==> src/rtl/md_if.sv <==
// Bundle of E-stage request, D-stage hazard and HI/LO control signals
// between the decode pipeline and the multiply/divide sequencer.
interface md_if;
  logic       e_valid;
  logic [2:0] e_op;
  logic       d_md_use;
  logic       md_start;
  logic [2:0] md_mode;
  logic       md_busy;
  logic       md_done;
  logic       hilo_we;
  logic       hi_we;
  logic       lo_we;
  logic       stall_d;
  logic       op_drop;

  modport master (
    output e_valid, e_op, d_md_use,
    input  md_start, md_mode, md_busy, md_done, hilo_we, hi_we, lo_we,
           stall_d, op_drop
  );

  modport slave (
    input  e_valid, e_op, d_md_use,
    output md_start, md_mode, md_busy, md_done, hilo_we, hi_we, lo_we,
           stall_d, op_drop
  );
endinterface

==> src/rtl/md_sched.sv <==
// Multiply/divide sequencer: launches the HI/LO core, counts fixed latency,
// raises HI/LO write strobes and the D-stage stall while an op is in flight.
module md_sched #(
  parameter int MULT_CYCLES = 5,
  parameter int DIV_CYCLES  = 10,
  parameter int CNT_W       = 4
) (
  input  logic       clk,
  input  logic       reset,
  md_if.slave        bus,
  output logic [1:0] dbg_state_o
);

  typedef enum logic [1:0] {
    IDLE = 2'd0,
    MUL  = 2'd1,
    DIV  = 2'd2
  } state_e;

  state_e           state_q, state_d;
  logic [CNT_W-1:0] cnt_q, cnt_d;
  logic [2:0]       mode_q, mode_d;
  logic             rst_q;

  logic       start, busy, done, hi, lo, drop, blk, op_real;
  logic [2:0] mode;

  // Outputs stay quiet in the reset cycle and the one after it.
  assign blk     = reset | rst_q;
  assign op_real = (bus.e_op != 3'b000) && (bus.e_op != 3'b111);

  always_ff @(posedge clk) begin
    rst_q <= reset;
    if (reset) begin
      state_q <= IDLE;
      cnt_q   <= '0;
      mode_q  <= '0;
    end else begin
      state_q <= state_d;
      cnt_q   <= cnt_d;
      mode_q  <= mode_d;
    end
  end

  always_comb begin
    state_d = state_q;
    cnt_d   = cnt_q;
    mode_d  = mode_q;
    start   = 1'b0;
    busy    = 1'b0;
    done    = 1'b0;
    hi      = 1'b0;
    lo      = 1'b0;
    drop    = 1'b0;
    mode    = 3'b000;
    case (state_q)
      IDLE: begin
        if (bus.e_valid && !blk) begin
          case (bus.e_op)
            3'b001, 3'b010: begin
              start   = 1'b1;
              mode    = bus.e_op;
              mode_d  = bus.e_op;
              state_d = MUL;
              cnt_d   = CNT_W'(MULT_CYCLES - 1);
            end
            3'b011, 3'b100: begin
              start   = 1'b1;
              mode    = bus.e_op;
              mode_d  = bus.e_op;
              state_d = DIV;
              cnt_d   = CNT_W'(DIV_CYCLES - 1);
            end
            3'b101:  hi = 1'b1;
            3'b110:  lo = 1'b1;
            default: ;
          endcase
        end
      end
      MUL, DIV: begin
        busy = 1'b1;
        mode = mode_q;
        if (cnt_q == '0) begin
          done    = 1'b1;
          state_d = IDLE;
        end else begin
          cnt_d = cnt_q - CNT_W'(1);
        end
        // Only reachable when the stall is bypassed; the op is discarded.
        if (bus.e_valid && op_real) drop = 1'b1;
      end
      default: state_d = IDLE;
    endcase
    if (blk) begin
      start = 1'b0;
      busy  = 1'b0;
      done  = 1'b0;
      drop  = 1'b0;
      mode  = 3'b000;
    end
  end

  assign bus.md_start = start;
  assign bus.md_mode  = mode;
  assign bus.md_busy  = busy;
  assign bus.md_done  = done;
  assign bus.hilo_we  = done;
  assign bus.hi_we    = hi;
  assign bus.lo_we    = lo;
  assign bus.op_drop  = drop;
  assign bus.stall_d  = bus.d_md_use & (busy | start);
  assign dbg_state_o  = state_q;

endmodule
==> src/flat_wrapper.sv <==
// flat-port wrapper written by rule: the top's interface ports become plain ports
module md_sched_flat 
#(
  parameter int MULT_CYCLES = 5,
  parameter int DIV_CYCLES  = 10,
  parameter int CNT_W       = 4
)
  (clk, reset, dbg_state_o, bus_e_valid, bus_e_op, bus_d_md_use, bus_md_start, bus_md_mode, bus_md_busy, bus_md_done, bus_hilo_we, bus_hi_we, bus_lo_we, bus_stall_d, bus_op_drop);
  md_if bus_i ();
  input  logic clk;
  input  logic reset;
  output logic [1:0] dbg_state_o;
  input wire logic [$bits(bus_i.e_valid)-1:0] bus_e_valid;
  input wire logic [$bits(bus_i.e_op)-1:0] bus_e_op;
  input wire logic [$bits(bus_i.d_md_use)-1:0] bus_d_md_use;
  output wire logic [$bits(bus_i.md_start)-1:0] bus_md_start;
  output wire logic [$bits(bus_i.md_mode)-1:0] bus_md_mode;
  output wire logic [$bits(bus_i.md_busy)-1:0] bus_md_busy;
  output wire logic [$bits(bus_i.md_done)-1:0] bus_md_done;
  output wire logic [$bits(bus_i.hilo_we)-1:0] bus_hilo_we;
  output wire logic [$bits(bus_i.hi_we)-1:0] bus_hi_we;
  output wire logic [$bits(bus_i.lo_we)-1:0] bus_lo_we;
  output wire logic [$bits(bus_i.stall_d)-1:0] bus_stall_d;
  output wire logic [$bits(bus_i.op_drop)-1:0] bus_op_drop;
  assign bus_i.e_valid = bus_e_valid;
  assign bus_i.e_op = bus_e_op;
  assign bus_i.d_md_use = bus_d_md_use;
  assign bus_md_start = bus_i.md_start;
  assign bus_md_mode = bus_i.md_mode;
  assign bus_md_busy = bus_i.md_busy;
  assign bus_md_done = bus_i.md_done;
  assign bus_hilo_we = bus_i.hilo_we;
  assign bus_hi_we = bus_i.hi_we;
  assign bus_lo_we = bus_i.lo_we;
  assign bus_stall_d = bus_i.stall_d;
  assign bus_op_drop = bus_i.op_drop;
  md_sched #(.MULT_CYCLES(MULT_CYCLES), .DIV_CYCLES(DIV_CYCLES), .CNT_W(CNT_W)) u_core (.clk(clk), .reset(reset), .bus(bus_i), .dbg_state_o(dbg_state_o));
endmodule
==> config.mk <==
export PLATFORM = ihp-sg13g2
export DESIGN_NAME = md_sched_flat
export DESIGN_NICKNAME = d
export VERILOG_FILES = /design/src/rtl/md_if.sv /design/src/rtl/md_sched.sv /design/src/flat_wrapper.sv
export SDC_FILE = /design/constraint.sdc
export NUM_CORES = 1
export LEC_CHECK = 0
export CORE_AREA = 24 24 87 90
export CTS_CLUSTER_DIAMETER = 120
export CTS_CLUSTER_SIZE = 7
export DETAILED_ROUTE_END_ITERATION = 8
export DIE_AREA = 0 0 111 114
export DONT_BUFFER_PORTS = 1
export PLACE_DENSITY = 0.53
export SLEW_MARGIN = 25
export SYNTH_ARGS = -nofsm -noshare
export SYNTH_HDL_FRONTEND = slang
export SYNTH_SLANG_ARGS = --single-unit
==> constraint.sdc <==
create_clock -name clk -period 2.05 [get_ports clk]
set_input_delay 0.41 -clock clk [delete_from_list [all_inputs] [get_ports clk]]
set_output_delay 0.41 -clock clk [all_outputs]
set_load 0.01 [all_outputs]
==> flow_metrics.env, run 1 <==
export IMPL_run_status="finished, final reports clean"
export IMPL_dieArea_sq_um=12700
export IMPL_power_internal_mw=0.305
export IMPL_cts_setup_buffers=0
export IMPL_worst_path_max_fanout=8
export IMPL_antenna_found_initial=0
export IMPL_synthCells=89
export IMPL_total_power_mw=0.363
export IMPL_crit_path_max_incr_delay_ns=0.44
export IMPL_core_area_sq_um=3800
export IMPL_seq_area_frac_synth_pct=38.9
export IMPL_io_buffers=0
export IMPL_startpoint_type="register"
export IMPL_yosys_warnings=1
export IMPL_final_antenna_net_count=0
export IMPL_n_antenna_cell=0
export IMPL_num_tap_cells=0
export IMPL_ys_seq_elements=10
export IMPL_netlist_cell_type_count=27
export IMPL_finalSetupViolations=0
export IMPL_groute_usage_overall_pct=2.81
export IMPL_overflow=0
export IMPL_power_density_nw_per_um2=291
export IMPL_drv_fanout=0
export IMPL_grt_pass1_vias=571
export IMPL_cp_arrival_ns=1.13
export IMPL_synth_area_mux_share_pct=0
export IMPL_p_clk_share_pct=19.4
export IMPL_ctsResizeCount=0
export IMPL_synth_compound_area_share_pct=16.1
export IMPL_leakage_nw=159
export IMPL_crit_chain="xnor2_1 > nor4_1"
export IMPL_first_iter_violations=31
export IMPL_cts_tree="built"
export IMPL_insertion_delay_ns=0.16
export IMPL_initial_core_util_pct=33.1
export IMPL_required_ns=1.64
export IMPL_cp_end_kind="output port"
export IMPL_layout_nets=105
export IMPL_die_w_um=111
export IMPL_gp_congestion=0.480
export IMPL_grt_pass1_wl_mm=3.83
export IMPL_synth_xor_area_share_pct=4.61
export IMPL_rsz0062_at_grt="no"
export IMPL_fin_skew_ns=0.000376
export IMPL_p_switching_mw=0.0583
export IMPL_seq_power_share_pct=74.1
export IMPL_h_tree_depth=1
export IMPL_placed_cells=93
export IMPL_place_area_sq_um=1220
export IMPL_setup_slack_ns=0.513
export IMPL_drc=0
export IMPL_path_class="reg2out"
export IMPL_synth_comb_area_leader="simple AND/OR/NAND/NOR gates"
export IMPL_finalHoldViolations=0
export IMPL_via_per_inst=5.81
export IMPL_worst_pin_slew_ns=0.473
export IMPL_drive_above_1_share_pct=4.17
export IMPL_syn2layout_area_growth_pct=-1.01
export IMPL_fin_crit_ns=1.54
export IMPL_finalCritPeriodShare_pct=75.0
export IMPL_combinationalPowerShare_pct=6.6
export IMPL_slowest_stage="nor4_1"
export IMPL_fin_hold_ws_ns=0.273
export IMPL_routed_wl_mm=2.38
export IMPL_max_cap_violations=0
export IMPL_post_route_util_pct=32.8
export IMPL_clk_pin_slew_ns=0.06
export IMPL_switching_share_pct=16.1
export IMPL_max_freq_mhz=651
export IMPL_ir_drop_mv=1.07
export IMPL_wl_per_cell_um=24.8
export IMPL_fin_cells=96
export IMPL_postCtsHoldBufs=0
export IMPL_clock_path_buffers=2
export IMPL_hp_class="in2reg"
export IMPL_setup_tns_ns=0
export IMPL_fp_dieH_um=114
export IMPL_pin_count=20
export IMPL_synth_area_per_cell_sq_um=14.1
export IMPL_finish_instance_area_sq_um=1250
export IMPL_firstDrtPassIters=4
export IMPL_cts_root_buf="buf_2"
export IMPL_cts_inserted_buffers=3
export IMPL_maxSlewHeadroom_pct=81.1
export IMPL_pre_cts_ws_ns=0.641
export IMPL_syn_cell_area_sq_um=1260
export IMPL_hpwl_mm=1.96
export IMPL_rows=16
export IMPL_slew_violations=0
export IMPL_grt_max_degree=12
export IMPL_dr_total_vias=558
export IMPL_cts_sinks=10
export IMPL_synthSimpleGateAreaFrac_pct=27.4
per-layer routing:
metal / share of wire, % / routed length (um) / GRT usage (%) / up-vias
Metal1: - / - / - / 310
Metal2: 56 / 1330 / 7.33 / 241
Metal3: 43 / 1040 / 4.32 / 7
Metal4: 0.59 / 14 / 0 / 0
Metal5: 0 / 0 / 0 / -
cell type report:
class	count	area (sq um)
timing repair buffer	1	7.26
clock buffer	3	27.2
sequential	10	490
inverter	8	43.5
tie	10	72.6
fill	272	2560
multi-input combinational	64	606
synth_stat cells:
cell	number	share of area, %
nand2b_1	3	2.2
and3_1	1	1.0
dfrbpq_1	10	39
nor3_1	6	4.3
a22oi_1	5	4.3
o21ai_1	8	5.8
nand2_1	6	3.5
buf_1	2	1.2
or4_1	1	1.2
buf_8	1	1.9
tiehi	1	0.58
and2_1	2	1.4
or2_1	3	2.2
nand3b_1	1	1.0
xor2_1	2	2.3
nand3_1	1	0.72
a21oi_1	7	5.0
nand4_1	2	1.7
xnor2_1	2	2.3
a21o_1	1	1.0
nor2_2	1	0.86
nor4_1	1	0.86
nor2b_1	1	0.72
inv_1	8	3.5
buf_4	2	2.3
nor2_1	10	5.8
buf_16	1	3.6
critical path: cells and delay by family (launching register included):
family           cells  cell delay [ns]
XOR/XNOR             1             0.22
AND/OR/NAND/NOR      1             0.44
flip-flops           1             0.31
path summary, 6_finish.rpt:
| path | from | endpoint | slack (ns) | cells past startpoint |
|---|---|---|---|---|
| worst min register to register | u_core.mode_q[0] | u_core.mode_q[0] | 0.31 | 2 |
| worst max register to register | u_core.dbg_state_o[0] | u_core.mode_q[0] | 0.91 | 6 |
| worst min-delay path | reset | u_core.rst_q | 0.27 | 0 |
| worst max-delay path | u_core.dbg_state_o[0] | bus_md_done | 0.51 | 2 |
cells by family after synthesis:
family,Yosys count
simple gates,39
compound gates,21
buf+inv,14
flops,10
xor+xnor,4
other cells,1
power groups by stage:
stage          logic, mW  registers [mW]  clock network (mW)
2_1_floorplan     0.0296           0.273                   0
3_3_place_gp      0.0234           0.274                   0
3_5_place_dp      0.0236           0.274                   0
4_1_cts           0.0237           0.269              0.0753
5_1_grt           0.0270           0.268              0.0838
6_report          0.0238           0.269              0.0703
state kept, by name (all words and copies together) (netlist names):
register	cells
u_core.cnt_q	4
u_core.mode_q	3
u_core.dbg_state_o	2
u_core.rst_q	1
cells in the final DEF, fill, tap and decap left out, drive strengths merged, types with 2 or more instances in the layout:
master  count
a21oi       7
dfrbpq     10
nand4       2
tiehi      10
nor2       11
or2         3
xor2        2
and2        2
buf         4
nand2       6
o21ai       8
nor3        6
inv         8
xnor2       2
nand2b      3
a22oi       5
(Power assumes the default switching activity.)
==> run 2, diff against run 1 <==
--- a/config.mk
+++ b/config.mk
@@ -11,7 +11,7 @@
 export DETAILED_ROUTE_END_ITERATION = 8
 export DIE_AREA = 0 0 111 114
 export DONT_BUFFER_PORTS = 1
-export PLACE_DENSITY = 0.53
+export PLACE_DENSITY = 0.55
 export SLEW_MARGIN = 25
 export SYNTH_ARGS = -nofsm -noshare
 export SYNTH_HDL_FRONTEND = slang
==> constraint.sdc (replaced) <==
create_clock -name clk -period 1.4 [get_ports clk]
set_input_delay 0.28 -clock clk [delete_from_list [all_inputs] [get_ports clk]]
set_output_delay 0.28 -clock clk [all_outputs]
set_load 0.01 [all_outputs]
==> run 2 against run 1 <==
Against the previous run: cell area up 1.0%; critical path depth up 3; clock skew up 0.0026 ns; total power up 46%; global-route usage unchanged; register-to-register slack worse by 0.57 ns; critical path type unchanged; largest cell class unchanged.
==> flow_metrics.env, run 2 (synthesized netlist as in run 1, its figures left out) <==
export IMPL_slowest_stage="dfrbpq_2"
export IMPL_routed_wl_mm=2.35
export IMPL_switching_share_pct=15.9
export IMPL_firstDrtPassIters=4
export IMPL_final_cell_mix="nor2_1, tiehi, inv_1, o21ai_1, dfrbpq_1"
export IMPL_finalHoldViolations=0
export IMPL_seq_power_share_pct=74.2
export IMPL_hp_class="in2reg"
export IMPL_cts_root_buf="buf_2"
export IMPL_seqCellArea_sq_um=494
export IMPL_h_tree_depth=1
export IMPL_pin_count=20
export IMPL_n_fill_cell=281
export IMPL_layout_nets=106
export IMPL_crit_chain="nor2_1 > and3_1 > and2_2 > a22oi_1 > inv_1"
export IMPL_max_freq_mhz=774
export IMPL_groute_usage_overall_pct=2.81
export IMPL_cp_top_family="simple AND/OR/NAND/NOR gates"
export IMPL_rsz0062_at_grt="no"
export IMPL_finalSetupViolations=0
export IMPL_cp_end_kind="output port"
export IMPL_wl_metal4_um=18
export IMPL_dieArea_sq_um=12700
export IMPL_worst_path_max_fanout=8
export IMPL_slew_violations=0
export IMPL_fin_skew_ns=0.00299
export IMPL_fp_dieH_um=114
export IMPL_p_switching_mw=0.0848
export IMPL_multiInputGateArea_sq_um=608
export IMPL_combinationalPowerShare_pct=6.6
export IMPL_via_per_inst=6.04
export IMPL_p_clk_share_pct=19.2
export IMPL_grt_pass1_wl_mm=3.83
export IMPL_clock_path_buffers=2
export IMPL_io_buffers=0
export IMPL_setup_slack_ns=0.107
export IMPL_initial_core_util_pct=33.1
export IMPL_finalCritPeriodShare_pct=92.3
export IMPL_metal3_length_mm=1.01
export IMPL_placed_cells=94
export IMPL_pre_cts_ws_ns=0.181
export IMPL_max_cap_violations=0
export IMPL_setup_tns_ns=0
export IMPL_final_antenna_net_count=0
export IMPL_fin_cells=97
export IMPL_hpwl_mm=1.92
export IMPL_cts_sinks=10
export IMPL_cts_setup_buffers=0
export IMPL_dr_total_vias=586
export IMPL_drive_above_1_share_pct=7.22
export IMPL_leakage_nw=157
export IMPL_drv_fanout=0
export IMPL_n_antenna_cell=0
export IMPL_cts_inserted_buffers=3
export IMPL_gp_congestion=0.478
export IMPL_dr_max_layer_used="Metal4"
export IMPL_startpoint_type="register"
export IMPL_core_area_sq_um=3800
export IMPL_drc=0
export IMPL_grt_pass1_vias=586
export IMPL_overflow=0
export IMPL_rows=16
export IMPL_num_tap_cells=0
export IMPL_worst_pin_slew_ns=0.236
export IMPL_required_ns=1.12
export IMPL_grt_max_degree=12
export IMPL_first_iter_violations=47
export IMPL_drt_metal2_wl_mm=1.31
export IMPL_die_w_um=111
export IMPL_run_status="finished, final reports clean"
export IMPL_ir_drop_mv=2.88
export IMPL_maxSlewHeadroom_pct=90.6
export IMPL_cp_arrival_ns=1.01
export IMPL_clk_pin_slew_ns=0.06
export IMPL_path_class="reg2out"
export IMPL_power_density_nw_per_um2=422
export IMPL_cts_tree="built"
export IMPL_wl_per_cell_um=24.2
export IMPL_power_internal_mw=0.447
export IMPL_syn2layout_area_growth_pct=-0.000318
export IMPL_largest_reg_flops=4
export IMPL_crit_path_max_incr_delay_ns=0.25
export IMPL_fin_crit_ns=1.29
export IMPL_insertion_delay_ns=0.16
export IMPL_post_route_util_pct=33.1
export IMPL_antenna_found_initial=0
export IMPL_cp_num_buf_inv=1
export IMPL_largest_register="u_core.cnt_q"
==> run 2: cell count changes in the layout (fill, tap and decap cells not counted), sizes merged <==
cell  delta
buf      +1
==> run 2: area by class of cell <==
type                       count  area share [%]
multi-input combinational     64            48.3
sequential                    10            39.2
tie                           10            5.76
inverter                       8            3.46
clock buffer                   3            2.16
timing repair buffer           2            1.15
==> run 2: layer usage <==
| metal | global-route usage, % | up-vias |
|---|---|---|
| Metal1 | - | 312 |
| Metal2 | 7.21 | 268 |
| Metal3 | 4.40 | 6 |
| Metal4 | 0 | 0 |
| Metal5 | 0 | - |
==> run 2: worst paths after layout <==
check	slack, ns	end	cells past startpoint	start
worst max-delay path	0.11	bus_md_mode[0]	5	u_core.dbg_state_o[0]
worst min-delay path	0.14	u_core.rst_q	0	reset
worst max register to register	0.34	u_core.mode_q[0]	6	u_core.dbg_state_o[0]
worst min register to register	0.31	u_core.mode_q[0]	2	u_core.mode_q[0]
==> run 2: metrics by stage <==
step                cell area (sq um)  total power, mW  hold slack [ns]
global route                     1260            0.555            0.118
global placement                 1230            0.435            0.287
finish                           1260            0.532            0.141
CTS                              1260            0.537            0.136
floorplan                        1320            0.443            0.278
detailed placement               1230            0.435            0.295
==> run 2: power groups by stage <==
stage	Combinational, mW	Sequential (mW)	Clock [mW]
after global routing	0.0408	0.394	0.120
after detailed placement	0.0345	0.401	0
after floorplan	0.0433	0.400	0
after CTS	0.0347	0.394	0.108
after global placement	0.0343	0.401	0
final	0.0349	0.394	0.102
==> run 2: timing repair <==
| item | in CTS | in global routing |
|---|---|---|
| pin swaps | 0 | 0 |
| endpoints found under the setup margin | 2 | 3 |
| hold buffers | 0 | 0 |
| gates resized for setup | 2 | 1 |
==> run 3, diff against run 2 <==
--- a/config.mk
+++ b/config.mk
@@ -5,12 +5,13 @@
 export SDC_FILE = /design/constraint.sdc
 export NUM_CORES = 1
 export LEC_CHECK = 0
-export CORE_AREA = 24 24 87 90
+export CORE_AREA = 18 18 81 84
 export CTS_CLUSTER_DIAMETER = 120
 export CTS_CLUSTER_SIZE = 7
 export DETAILED_ROUTE_END_ITERATION = 8
-export DIE_AREA = 0 0 111 114
+export DIE_AREA = 0 0 99 102
 export DONT_BUFFER_PORTS = 1
+export GPL_TIMING_DRIVEN = 0
 export PLACE_DENSITY = 0.55
 export SLEW_MARGIN = 25
 export SYNTH_ARGS = -nofsm -noshare
==> run 3 against run 2 <==
Against the previous run: worst hold slack got worse by 0.0031 ns; final cell count rose by 15%; via count rose by 9.2%; first-iteration DRC count decreased by 57%; core utilization is 3.7 points higher; largest power group unchanged; register-to-register slack got worse by 0.15 ns; die area fell by 20%; highest routed layer unchanged; critical path type is now in2out.
==> flow_metrics.env, run 3 (synthesized netlist as in run 1, its figures left out) <==
export IMPL_ir_drop_mv=2.71
export IMPL_cts_sinks=10
export IMPL_required_ns=1.12
export IMPL_via_per_inst=5.71
export IMPL_cts_inserted_buffers=3
export IMPL_layout_nets=121
export IMPL_cts_tree="built"
export IMPL_n_fill_cell=276
export IMPL_path_class="in2out"
export IMPL_insertion_delay_ns=0.16
export IMPL_io_buffers=0
export IMPL_wl_metal4_um=13
export IMPL_crit_top_cell="buf_4"
export IMPL_wl_per_cell_um=22.2
export IMPL_crit_chain="buf_16 > buf_4 > nor2_2 > and3_1 > and2_1 > buf_4 > a22oi_1 > inv_1"
export IMPL_path_depth=8
export IMPL_dieArea_sq_um=10100
export IMPL_switching_share_pct=17.1
export IMPL_grt_max_degree=10
export IMPL_first_iter_violations=20
export IMPL_worst_pin_slew_ns=0.233
export IMPL_post_route_util_pct=36.8
export IMPL_final_common_cell="tiehi"
export IMPL_antenna_found_initial=0
export IMPL_groute_usage_overall_pct=3.65
export IMPL_die_w_um=99
export IMPL_num_tap_cells=0
export IMPL_pin_count=20
export IMPL_core_area_sq_um=4010
export IMPL_hpwl_mm=1.91
export IMPL_fin_cells=112
export IMPL_crit_path_max_incr_delay_ns=0.16
export IMPL_final_antenna_net_count=0
export IMPL_startpoint_type="primary input"
export IMPL_combinationalPowerShare_pct=11.0
export IMPL_initial_core_util_pct=31.4
export IMPL_gp_congestion=0.489
export IMPL_finalHoldViolations=0
export IMPL_drv_fanout=0
export IMPL_clock_path_buffers=2
export IMPL_p_switching_mw=0.0955
export IMPL_power_density_nw_per_um2=378
export IMPL_drc=0
export IMPL_reg2reg_depth=10
export IMPL_firstDrtPassIters=4
export IMPL_cp_startpoint="reset"
export IMPL_cp_top_family="simple AND/OR/NAND/NOR gates"
export IMPL_fp_dieH_um=102
export IMPL_drive_above_1_share_pct=17.0
export IMPL_timing_rr_end="u_core.cnt_q[2]"
export IMPL_leakage_nw=162
export IMPL_largest_register="u_core.cnt_q"
export IMPL_grt_pass1_wl_mm=4.00
export IMPL_reg2reg_slack_ns=0.19
export IMPL_overflow=0
export IMPL_routed_wl_mm=2.48
export IMPL_maxSlewHeadroom_pct=90.7
export IMPL_setup_tns_ns=0
export IMPL_cp_arrival_ns=1.04
export IMPL_worst_path_max_fanout=9
export IMPL_p_clk_share_pct=18.3
export IMPL_fin_skew_ns=0.00720
export IMPL_grt_pass1_vias=651
export IMPL_postCtsHoldBufs=0
export IMPL_clk_pin_slew_ns=0.06
export IMPL_run_status="finished, final reports clean"
export IMPL_cp_end_kind="output port"
export IMPL_dr_total_vias=640
export IMPL_n_antenna_cell=0
export IMPL_max_freq_mhz=755
export IMPL_largest_reg_flops=4
export IMPL_slew_violations=0
export IMPL_finalCritPeriodShare_pct=94.5
export IMPL_final_cell_mix="tiehi, buf_1, o21ai_1, nor2_1, dfrbpq_1"
export IMPL_power_internal_mw=0.463
export IMPL_max_cap_violations=0
export IMPL_timing_rr_start="u_core.rst_q"
export IMPL_syn2layout_area_growth_pct=17.1
export IMPL_rsz0062_at_grt="no"
export IMPL_crit_path_end="bus_md_mode[0]"
export IMPL_cts_root_buf="buf_2"
export IMPL_cp_num_buf_inv=4
export IMPL_metal3_length_mm=1.21
export IMPL_fin_crit_ns=1.32
export IMPL_hp_class="in2reg"
export IMPL_h_tree_depth=1
export IMPL_drt_metal2_wl_mm=1.26
export IMPL_placed_cells=101
export IMPL_seq_power_share_pct=70.7
export IMPL_slowest_stage="and3_1"
export IMPL_finalSetupViolations=0
export IMPL_total_power_mw=0.558
export IMPL_rows=17
## run 3: cell types whose count changed in the layout (fill, tap and decap cells not counted), moves of 2 or more
cell	change
nor2_1	-2
buf_2	+3
buf_4	+3
nor2_2	+2
buf_1	+7
## run 3: how the worst min path moves through the flow
stage / end / depth (start not counted) / slack [ns] / start
detailed placement: u_core.mode_q[1] / 2 / 0.30 / u_core.mode_q[1]
finish: u_core.rst_q / 0 / 0.14 / reset
CTS: u_core.rst_q / 0 / 0.13 / reset
floorplan: u_core.mode_q[0] / 2 / 0.28 / u_core.mode_q[0]
global route: u_core.rst_q / 0 / 0.12 / reset
global placement: u_core.mode_q[0] / 2 / 0.29 / u_core.mode_q[0]
## run 3: repair_timing
item                                    4_1_cts  5_1_grt
pin swaps                                     1        3
setup buffers                                 1        7
gates resized for setup                       3        9
endpoints found under the setup margin        5        7
## run 3: worst reg2reg max path: stages (launching register included)
cell and delay, ns:
dfrbpq_1 0.21, nor2_2 0.11, buf_1 0.09, buf_1 0.06, buf_1 0.06, buf_1 0.06
buf_1 0.06, nand4_1 0.16, nor3_2 0.12, a21oi_1 0.06, a21oi_1 0.08
## run 3: metrics by stage
step	hold slack (ns)	worst slack [ns]	cell area (sq um)
finish	0.138	0.0764	1480
global route	0.116	0.00127	1480
CTS	0.132	0.00395	1400
detailed placement	0.298	-0.0420	1350
global placement	0.292	0.0925	1320
floorplan	0.278	0.229	1320
## run 3: routing by layer
layer   share of wire [%]  GRT usage (%)  up-vias
Metal1                  -              -      342
Metal2                 51           8.74      292
Metal3                 49           6.09        6
Metal4               0.52              0        0
Metal5                  0              0        -
## run 3: power groups by stage
stage	logic, mW	registers, mW	clock network, mW
4_1_cts	0.0546	0.393	0.109
2_1_floorplan	0.0433	0.400	0
3_5_place_dp	0.0527	0.401	0
6_report	0.0615	0.395	0.102
5_1_grt	0.0699	0.393	0.123
3_3_place_gp	0.0507	0.400	0
## run 3: layout make-up
type / instances / area, sq um / share of cell area [%]
plain buffers: 6 / 114 / 7.75
clock buffers: 3 / 27.2 / 1.85
repair buffers: 11 / 90.7 / 6.15
multi-input cells: 64 / 631 / 42.8
tie cells: 10 / 72.6 / 4.92
inverters: 8 / 45.4 / 3.08
flip-flops and latches: 10 / 494 / 33.5
